<file path="config.mk">
export PLATFORM = ihp-sg13g2
export DESIGN_NAME = fetch_sequencer
export DESIGN_NICKNAME = d
export VERILOG_FILES = /design/src/rtl/fetch_sequencer.sv
export SDC_FILE = /design/constraint.sdc
export NUM_CORES = 1
export LEC_CHECK = 0
export BUFFER_PORTS_ARGS = -buffer_cell sg13g2_buf_2
export CAP_MARGIN = 0
export CORE_MARGIN = 18
export CORE_UTILIZATION = 54
export DETAILED_ROUTE_END_ITERATION = 6
export GPL_TIMING_DRIVEN = 0
export HOLD_SLACK_MARGIN = 0.1
export MAX_ROUTING_LAYER = Metal4
export PLACE_DENSITY = 0.82
export SLEW_MARGIN = 40
export SYNTH_ARGS = -nofsm -noshare
export SYNTH_HDL_FRONTEND = slang
export SYNTH_SLANG_ARGS = --single-unit
export TNS_END_PERCENT = 5
</file>
<file path="constraint.sdc">
create_clock -name clk -period 4 [get_ports clk]
set_clock_uncertainty 0.05 [all_clocks]
set_input_delay 0.6 -clock clk [delete_from_list [all_inputs] [get_ports clk]]
set_output_delay 0.6 -clock clk [all_outputs]
set_load 0.02 [all_outputs]
</file>
<file path="src/rtl/fetch_sequencer.sv">
// -----------------------------------------------------------------------------
// fetch_sequencer
//
// Purpose:
//   Owns the fetch PC and sequences instruction fetch for the core. It issues
//   one request at a time to instruction memory over a valid/ready request
//   channel, accepts the in-order response, and presents {pc, instr} to decode
//   through a single-entry output buffer. Taken branches and jumps from execute
//   redirect the PC. If a response is still in flight when a redirect arrives,
//   that response is squashed.
//
// Ports:
//   clk             clock
//   reset           asynchronous, active-high reset
//   imem_req_valid  fetch request valid
//   imem_req_addr   fetch address (always the current pc, word aligned)
//   imem_req_ready  memory accepts the request this cycle
//   imem_rsp_valid  response for the oldest outstanding request
//   imem_rsp_data   fetched instruction
//   redirect_valid  taken branch/jump from execute
//   redirect_pc     redirect target (bits [1:0] forced to zero)
//   halt            suppress new requests
//   out_valid       decode buffer holds an instruction
//   out_pc          PC of the buffered instruction
//   out_instr       buffered instruction
//   out_ready       decode consumes the buffer this cycle
//   redirect_count  saturating count of accepted redirects
// -----------------------------------------------------------------------------
module fetch_sequencer #(
    parameter int unsigned          PC_WIDTH = 32,
    parameter int unsigned          INSTR_W  = 32,
    parameter logic [PC_WIDTH-1:0]  RESET_PC = '0,
    parameter int unsigned          CNT_W    = 16
) (
    input  logic                clk,
    input  logic                reset,

    output logic                imem_req_valid,
    output logic [PC_WIDTH-1:0] imem_req_addr,
    input  logic                imem_req_ready,
    input  logic                imem_rsp_valid,
    input  logic [INSTR_W-1:0]  imem_rsp_data,

    input  logic                redirect_valid,
    input  logic [PC_WIDTH-1:0] redirect_pc,
    input  logic                halt,

    output logic                out_valid,
    output logic [PC_WIDTH-1:0] out_pc,
    output logic [INSTR_W-1:0]  out_instr,
    input  logic                out_ready,

    output logic [CNT_W-1:0]    redirect_count
);

    // BOOT  : single idle cycle after reset release
    // REQ   : offering (or ready to offer) a request at pc
    // WAIT  : one request outstanding, its response will be kept
    // FLUSH : one request outstanding, its response will be discarded
    typedef enum logic [1:0] {
        ST_BOOT  = 2'd0,
        ST_REQ   = 2'd1,
        ST_WAIT  = 2'd2,
        ST_FLUSH = 2'd3
    } state_t;

    state_t                state_q,       state_d;
    logic [PC_WIDTH-1:0]   pc_q,          pc_d;
    logic [PC_WIDTH-1:0]   inflight_pc_q, inflight_pc_d;
    logic                  req_held_q,    req_held_d;
    logic                  out_valid_q,   out_valid_d;
    logic [PC_WIDTH-1:0]   out_pc_q,      out_pc_d;
    logic [INSTR_W-1:0]    out_instr_q,   out_instr_d;
    logic [CNT_W-1:0]      redirect_count_q, redirect_count_d;

    logic                  req_valid;
    logic                  req_fire;
    logic                  rsp_keep;
    logic [PC_WIDTH-1:0]   redirect_target;

    // Redirect targets are always word aligned; the low two bits are dropped.
    assign redirect_target = {redirect_pc[PC_WIDTH-1:2], 2'b00};

    // Request generation. A request is only started when the decode buffer is
    // empty, which guarantees a slot exists for the response. Once started,
    // req_held keeps it asserted with a stable address until accepted, so halt
    // or buffer changes cannot withdraw it. A redirect is the only thing that
    // withdraws a pending request.
    always_comb begin
        req_valid = 1'b0;
        if (state_q == ST_REQ) begin
            req_valid = (req_held_q | (~out_valid_q & ~halt)) & ~redirect_valid;
        end
    end

    assign req_fire = req_valid & imem_req_ready;

    // A response is captured only in WAIT, and only when no redirect arrives in
    // the same cycle. A same-cycle redirect makes that instruction stale.
    assign rsp_keep = (state_q == ST_WAIT) & imem_rsp_valid & ~redirect_valid;

    // Next-state and datapath. The normal FSM flow is computed first. The
    // redirect block at the end then overrides it, because a redirect takes
    // priority over everything else in every state.
    always_comb begin
        state_d          = state_q;
        pc_d             = pc_q;
        inflight_pc_d    = inflight_pc_q;
        req_held_d       = req_held_q;
        out_valid_d      = out_valid_q;
        out_pc_d         = out_pc_q;
        out_instr_d      = out_instr_q;
        redirect_count_d = redirect_count_q;

        // A consume empties the buffer. A fill later in this block sets
        // out_valid again, so a same-cycle consume and fill leaves the buffer
        // valid with the new contents.
        if (out_valid_q && out_ready) begin
            out_valid_d = 1'b0;
        end

        case (state_q)
            ST_BOOT: begin
                state_d = ST_REQ;
            end

            ST_REQ: begin
                if (req_fire) begin
                    inflight_pc_d = pc_q;
                    req_held_d    = 1'b0;
                    state_d       = ST_WAIT;
                end else if (req_valid) begin
                    req_held_d    = 1'b1;
                end
            end

            ST_WAIT: begin
                if (rsp_keep) begin
                    out_valid_d = 1'b1;
                    out_pc_d    = inflight_pc_q;
                    out_instr_d = imem_rsp_data;
                    pc_d        = inflight_pc_q + PC_WIDTH'(4);
                    state_d     = ST_REQ;
                end
            end

            ST_FLUSH: begin
                if (imem_rsp_valid) begin
                    state_d = ST_REQ;
                end
            end

            default: begin
                state_d = ST_BOOT;
            end
        endcase

        // Redirect override. The buffered instruction belongs to the wrong
        // path, so the buffer is emptied. Its contents are left untouched
        // because out_valid=0 already hides them. If a request is still
        // outstanding and its response has not arrived yet, FLUSH swallows
        // that response later.
        if (redirect_valid) begin
            pc_d        = redirect_target;
            out_valid_d = 1'b0;
            req_held_d  = 1'b0;
            if (redirect_count_q != {CNT_W{1'b1}}) begin
                redirect_count_d = redirect_count_q + CNT_W'(1);
            end
            case (state_q)
                ST_WAIT, ST_FLUSH: state_d = imem_rsp_valid ? ST_REQ : ST_FLUSH;
                default:           state_d = ST_REQ;
            endcase
        end
    end

    // State register with asynchronous active-high reset.
    always_ff @(posedge clk or posedge reset) begin
        if (reset) begin
            state_q          <= ST_BOOT;
            pc_q             <= RESET_PC;
            inflight_pc_q    <= '0;
            req_held_q       <= 1'b0;
            out_valid_q      <= 1'b0;
            out_pc_q         <= '0;
            out_instr_q      <= '0;
            redirect_count_q <= '0;
        end else begin
            state_q          <= state_d;
            pc_q             <= pc_d;
            inflight_pc_q    <= inflight_pc_d;
            req_held_q       <= req_held_d;
            out_valid_q      <= out_valid_d;
            out_pc_q         <= out_pc_d;
            out_instr_q      <= out_instr_d;
            redirect_count_q <= redirect_count_d;
        end
    end

    assign imem_req_valid = req_valid;
    assign imem_req_addr  = pc_q;
    assign out_valid      = out_valid_q;
    assign out_pc         = out_pc_q;
    assign out_instr      = out_instr_q;
    assign redirect_count = redirect_count_q;

endmodule
</file>
# After elaboration in Yosys (flattened, before gate mapping)
# Cells that the tools add are included.
dict set report word_totals {
  inputBits 71
  reg_bits 148
  wordCells 58
}
dict set report classes {
  muxes 19
  eq_ne 7
  reduce_logical 13
  bitwise_logic 9
  n_addsub 2
}
# op n
set ops {}
lappend ops {{$mux W32} 3}
lappend ops {{$add A32 B3 Y32 const B} 1}
lappend ops {{$add A16 B1 Y16 const B} 1}
lappend ops {{$ne A16 B16 Y1 const B} 1}
lappend ops {{$mux W2} 6}
lappend ops {{$reduce_and A2 Y1} 5}
lappend ops {{$mux W1} 9}
lappend ops {{$ne A3 B3 Y1 const B} 3}
lappend ops {{$pmux W2 S4} 1}
lappend ops {{$reduce_bool A2 Y1} 3}
lappend ops {{$and A1 B1 Y1} 5}
lappend ops {{$eq A2 B2 Y1 const B} 2}
lappend ops {{$not A1 Y1} 3}
lappend ops {{$reduce_and A3 Y1} 1}
lappend ops {{$reduce_bool A3 Y1} 1}
lappend ops {{$eq A2 B1 Y1 const B} 1}
lappend ops {{$logic_not A2 Y1} 1}
lappend ops {{$reduce_or A2 Y1} 1}
lappend ops {{$logic_and A1 B1 Y1} 1}
lappend ops {{$or A1 B1 Y1} 1}

# Logic depth before layout (Yosys ltp)
# Gate-level depths: netlist of run 1.
dict set report depth {
  word_depth 9
  mapped_depth 8
  ltp_nobuf 4
}

# Least setup slack after synthesis of run 1
# No wires, ideal clock.
dict set report synth_path {
  path_type {input to output}
  startpoint {input port redirect_valid}
  endpoint {output port imem_req_valid}
  stages 4
  n_path_buf 2
  slack_ns 2.344
  t_arrival_ns 1.006
  path_cell_list {buf_4 > nor2_1 > and3_1 > buf_1}
}
dict set report synth_between {
  elab_chain_len 3
}
# item line_no
set synth_lines {}
lappend synth_lines {{start: declaration} 44} ;# input logic redirect_valid,
lappend synth_lines {{$not A1 Y1} 92} ;# req_valid = (req_held_q | (~out_valid_q & ~halt)) & ~redirect_valid;
lappend synth_lines {{$and A1 B1 Y1} 92}
lappend synth_lines {{$mux W1} 91} ;# if (state_q == ST_REQ) begin
lappend synth_lines {{end: declaration} 38} ;# output logic imem_req_valid,
# Every way passes these cells.

# Worst setup path after layout of run 1
dict set report layout_path {
  startpoint {input port redirect_valid}
  endpoint {register out_pc_q[19] (netlist: out_pc[19])}
}
dict set report layout_between {
  elab_chain_len 3
}
# item line_no
set layout_lines {}
lappend layout_lines {{$not A1 Y1} 100} ;# assign rsp_keep = (state_q == ST_WAIT) & imem_rsp_valid & ~redirect_valid;
lappend layout_lines {{$and A1 B1 Y1} 100}
lappend layout_lines {{$reduce_and A2 Y1 (no line)} --}
lappend layout_lines {{end signal: assignment} 194} ;# out_pc_q <= out_pc_d;
lappend layout_lines {{end: declaration} 72} ;# logic [PC_WIDTH-1:0] out_pc_q, out_pc_d;
# Every way passes these cells.
# A chain may end at the register's enable or synchronous reset.

==> flow_summary_export.csv, run 1 <==
group,metric,value,unit
run_status,status,"finished, violations left",
run_status,violations,"max-fanout violations",
pwr,p_per_area,308.7,nW/um^2
worst_setup_path,start_kind,"primary input",
floorplan,chipHeight,186.7,um
timing,whs,242.5,ps
routing,vias_per_cell,6.585,
timing,drv_fanout,1,
synth,synth_comb_area_leader,"simple AND/OR/NAND/NOR gates",
synth,syn-num-nets,644,
timing,setup_violations,0,
synth,synthSimpleGateAreaFrac,12.86,%
worst_setup_path,max_stage_delay,230,ps
timing,fin_crit,2206,ps
synth,syn-cell-area,12260,um^2
clocking,cts_tree,"built",
routing,vias,5716,
global_routing,use_metal3,17.19,%
clocking,clk_latency,370,ps
cells_and_area,diodes,0,
pwr,seqPwrFrac,51.0,%
synth,synth_xor_area_share,2.250,%
timing,setup_slack,1794,ps
synth,syn_inst,573,
global_routing,grt.busiest_layer,"Metal2",
clocking,htree_levels,5,
worst_setup_path,required,4190,ps
clocking,cts_hold_buf,0,
pwr,power_frac_comb,14.0,%
clocking,cts-buffers-inserted,49,
routing,first_pass_iters,5,
pwr,leakagePower,527.0,nW
timing,worst_pin_slew,310.5,ps
cells_and_area,layout_commonest_cell,"buf_2",
routing,drt_wl_total,30760,um
global_routing,grt-ovfl-total,0,
timing,period_share,55.16,%
worst_setup_path,cp_slowest_cell,"buf_1",
routing,drc,0,
timing,fin_setup_tns,0,ps
placed_design,place_ws,1486,ps
worst_setup_path,cp_common_cell,"buf_1",
floorplan,pin_count,185,
routing,wl_per_cell,35.44,um
floorplan,core-area,22150,um^2
timing,drv_slew,0,
clocking,clockRootBuffer,"buf_8",
synth,avgSynthCellArea,21.40,um^2
pwr,ir_worst_vdd,5.732,mV
clocking,cts-resized-gates,0,
worst_setup_path,cp_top_family,"buffers and inverters",
worst_setup_path,critical_path_arrival,2400,ps
synth,ys_types,33,
floorplan,fp-row-count,39,
routing,ant_nets,0,
placed_design,place_hpwl,22950,um
pwr,internal_power,3.868,mW
synth,seq_area_frac_synth,59.14,%
timing,hold_violations,0,
timing,max_freq,453.2,MHz
cells_and_area,drive_gt1_share,30.41,%
worst_setup_path,worst-path-buf-inv,9,
clocking,numClockSinks,148,
synth,muxShareOfSynthArea,11.86,%
worst_setup_path,path_cells,"buf_4 -> buf_1 -> nor2_2 -> buf_1 -> nand2_1 -> buf_2 -> buf_1 -> buf_2 -> buf_1 -> buf_2 -> buf_1 -> a21o_1",
floorplan,initial_core_util,55.35,%
worst_setup_path,worstPathMaxFanout,8,
clocking,cts_setup_buffers,0,
synth,synth_seq_cells,148,
cells_and_area,fin_nets,929,
synth,yosys_warnings,1,
placed_design,port_buffers,181,
flow_run,max-cap-violations,0,
global_routing,grt_max_degree,17,
cells_and_area,area_growth,29.33,%
pwr,p_sw_share,20.95,%
placed_design,place.gp.congestion,0.6478,
global_routing,antenna_found_initial,0,
clocking,cts_buffer_depth,3,
pwr,power_frac_clock,35.1,%
global_routing,grtUsagemetal2,30.01,%
global_routing,grt_pass1_wl,44870,um
floorplan,die-area,34850,um^2
worst_setup_path,crit_type,"primary input to flop",
timing,relSlewSlack,87.62,%
clocking,clkTransAtPathRegs,30,ps
routing,dr.first_iter.drc_count,306,
min_path,hold_path_class,"flop to flop",
global_routing,grt_pass1_vias,5902,
worst_setup_path,crit_path_end_kind,"flop",
floorplan,taps,0,
global_routing,use_metal4,0.7853,%
pwr,power.switching,1.025,mW
cells_and_area,final_cell_mix,"buf_2, dfrbpq_1, mux2_1",
synth,synth_compound_area_share,8.104,%
global_routing,grt_usage,16.09,%
floorplan,die_w,186.7,um
timing,rsz0062_at_grt,"no",
## stage by stage
step	std cells	area, um^2	util [%]	total power [mW]
global placement	754	13900	62.77	3.150
global route	868	15860	71.59	5.037
detailed placement	807	14290	64.50	3.177
CTS	868	15860	71.59	4.896
floorplan	573	12260	-	2.906
finish	868	15860	71.59	4.894
## worst paths after layout
check / cells past startpoint / startpoint / to / slack [ps]
worst max-delay path: 12 / redirect_valid / out_pc[19] / 1790
worst min-delay path: 1 / redirect_count[12] / redirect_count[12] / 240
worst max register to register: 10 / state_q[0] / out_pc[19] / 2080
worst min register to register: 1 / redirect_count[12] / redirect_count[12] / 240
max in group asynchronous: 6 / reset / imem_req_addr[31] / 2460
min in group asynchronous: 4 / reset / out_instr[13] / 820
## layer usage
layer   share of wire [%]  vias to the layer above  routed length, um
Metal5                  0                        -                  0
Metal4                5.3                        0               1626
Metal3                 42                      253              12950
Metal2                 53                     2714              16190
Metal1                  -                     2749                  -
## power by group through the flow
stage / logic (mW) / clock network, mW / registers (mW)
6_report: 0.684 / 1.72 / 2.49
4_1_cts: 0.685 / 1.72 / 2.49
2_1_floorplan: 0.327 / 0 / 2.58
5_1_grt: 0.734 / 1.79 / 2.51
3_3_place_gp: 0.643 / 0 / 2.51
3_5_place_dp: 0.674 / 0 / 2.50
## synth_stat cells
library cell	count	area [um^2]
a21o_1	21	266.7
a21oi_1	11	99.79
a221oi_1	6	87.09
a22oi_1	23	249.5
and2_1	7	63.50
and3_1	6	76.20
and4_1	3	43.55
buf_1	23	166.9
buf_16	1	45.36
buf_2	19	172.4
buf_4	2	29.03
buf_8	7	165.1
dfrbpq_1	148	7250
inv_1	24	130.6
mux2_1	79	1433
mux2_2	1	19.96
nand2_1	25	181.4
nand2b_1	4	36.29
nand3_1	24	217.7
nand3b_1	1	12.70
nand4_1	18	196.0
nor2_1	14	101.6
nor2_2	1	10.89
nor2b_1	8	72.58
nor3_1	14	127.0
nor3_2	1	16.33
nor4_1	9	97.98
nor4_2	2	43.55
o21ai_1	32	290.3
or2_1	2	18.14
or4_1	18	261.3
xnor2_1	9	130.6
xor2_1	10	145.2
## final cells by class
class	count	area [um^2]
plain buffers	52	578.8
multi-input cells	349	4300
clock inverters	12	65.32
clock buffers	49	1504
flip-flops and latches	148	7250
repair buffers	234	2027
fillers	946	6292
inverters	24	130.6
## kinds of logic after synthesis
kind of cell | after synthesis
compound gates | 93
xor+xnor | 19
buf+inv | 76
mux | 80
simple gates | 157
flops | 148
## flip-flops by register name, indices dropped and copies added (netlist names)
signal and flops:
imem_req_addr 32, inflight_pc_q 32, out_instr 32, out_pc 32, redirect_count 16, state_q 2
out_valid 1, req_held_q 1
No activity file was read; power rests on OpenSTA's default activity.
==> inputs of run 2 (changes only) <==
- clock period: 4 -> 2.12 ns (I/O delays scaled with it)
==> flow_summary_export.csv, run 2 (synthesis gave the netlist of run 1 again) <==
group,metric,value,unit
run_status,violations,"max-fanout violations",
floorplan,chipHeight,186.7,um
worst_setup_path,crit_type,"flop to flop",
pwr,p_sw_share,21.01,%
cells_and_area,drive_gt1_share,29.28,%
worst_setup_path,critical_path_arrival,2090,ps
timing,max_freq,522.5,MHz
placed_design,place_ws,-88.54,ps
clocking,htree_levels,5,
timing,setup_slack,206.2,ps
placed_design,placed_cell_area,14290,um^2
floorplan,initial_core_util,55.35,%
global_routing,grt_pass1_vias,6098,
pwr,seqPwrFrac,50.7,%
clocking,numClockSinks,148,
cells_and_area,n_fill_cell,855,
cells_and_area,fin_nets,966,
run_status,status,"finished, violations left",
routing,vias_per_cell,6.514,
cells_and_area,layout_commonest_cell,"buf_2",
worst_setup_path,crit_path_end_kind,"flop",
routing,drt_wl_total,31910,um
min_path,hold_path_class,"primary input to flop",
routing,ant_nets,0,
pwr,internal_power,7.336,mW
pwr,power,9.287,mW
floorplan,fp-row-count,39,
floorplan,pin_count,185,
global_routing,grt_pass1_wl,47150,um
clocking,cts-buffers-inserted,49,
cells_and_area,diodes,0,
timing,period_share,90.27,%
cells_and_area,finalNonFillerCells,905,
routing,first_pass_iters,5,
placed_design,dp.cells,807,
timing,fin_crit,1914,ps
floorplan,die-area,34850,um^2
global_routing,grt_max_degree,17,
routing,vias,5895,
global_routing,antenna_found_initial,0,
clocking,clkTransAtPathRegs,30,ps
pwr,power_frac_clock,34.9,%
pwr,p_per_area,564.1,nW/um^2
floorplan,taps,0,
cells_and_area,final_cell_mix,"buf_2, dfrbpq_1, mux2_1",
placed_design,place.gp.congestion,0.6425,
worst_setup_path,start_kind,"flop",
floorplan,core-area,22150,um^2
clocking,cts_tree,"built",
pwr,power_frac_comb,14.4,%
cells_and_area,area_growth,34.28,%
timing,drv_slew,0,
routing,wl_per_cell,35.26,um
floorplan,die_w,186.7,um
timing,hold_violations,0,
worst_setup_path,required,2290,ps
timing,whs,114.7,ps
timing,rsz0062_at_grt,"no",
clocking,clockRootBuffer,"buf_8",
placed_design,port_buffers,181,
clocking,cts-resized-gates,0,
routing,dr.first_iter.drc_count,312,
worst_setup_path,worstPathMaxFanout,8,
timing,drv_fanout,1,
clocking,clk_latency,370,ps
global_routing,grt-ovfl-total,0,
pwr,ir_worst_vdd,5.488,mV
clocking,cts_setup_buffers,0,
pwr,leakagePower,513.0,nW
flow_run,max-cap-violations,0,
timing,setup_violations,0,
placed_design,place_hpwl,23100,um
global_routing,grt_usage,16.86,%
pwr,power.switching,1.951,mW
timing,relSlewSlack,86.48,%
clocking,cts_buffer_depth,3,
routing,drc,0,
timing,worst_pin_slew,339.1,ps
cells_and_area,fin_area,16460,um^2
run 2: critical path: stages (launching register included):
cell,delay [ps]
dfrbpq_1,210
nor2_2,120
buf_1,250
nand2_1,90
buf_2,100
buf_1,160
buf_2,130
buf_1,160
buf_2,140
buf_1,210
o21ai_1,150
run 2: path summary, 6_finish.rpt:
| path | start | to | slack, ps | cells past startpoint |
|---|---|---|---|---|
| worst min register to register | out_pc[12] | out_pc[12] | 240 | 2 |
| worst min-delay path | redirect_pc[26] | imem_req_addr[26] | 110 | 3 |
| min in group asynchronous | reset | inflight_pc_q[25] | 490 | 4 |
| worst max register to register | state_q[0] | imem_req_addr[9] | 210 | 10 |
| worst max-delay path | state_q[0] | imem_req_addr[9] | 210 | 10 |
| max in group asynchronous | reset | imem_req_addr[31] | 860 | 6 |
run 2: timing repair:
| item | CTS | global route |
|---|---|---|
| endpoints found under the setup margin | 0 | 0 |
| hold buffers | 37 | 0 |
| endpoints found under the hold margin | 37 | 0 |
run 2: final cells by class:
class / instances / area (um^2) / share of cell area, %
repair buffers: 271 / 2631 / 15.98
plain buffers: 52 / 578.8 / 3.516
flip-flops and latches: 148 / 7250 / 44.04
clock buffers: 49 / 1504 / 9.137
clock inverters: 12 / 65.32 / 0.3968
inverters: 24 / 132.5 / 0.8046
multi-input cells: 349 / 4300 / 26.12
run 2: metrics by stage:
step                util [%]  setup TNS (ps)
global route           74.33               0
detailed placement     64.51           -1157
finish                 74.33               0
floorplan                  -               0
CTS                    74.33               0
global placement       62.78          -29920
run 2: layer usage:
layer / GRT usage [%] / wire, um
Metal3: 17.93 / 13600
Metal2: 31.94 / 16920
Metal4: 0.4119 / 1384
Metal5: - / 0
run 2: power groups by stage:
stage	logic [mW]	clock network (mW)	registers, mW
6_report	1.34	3.24	4.71
5_1_grt	1.43	3.38	4.75
4_1_cts	1.33	3.24	4.70
3_5_place_dp	1.27	0	4.72
3_3_place_gp	1.21	0	4.71
2_1_floorplan	0.617	0	4.85
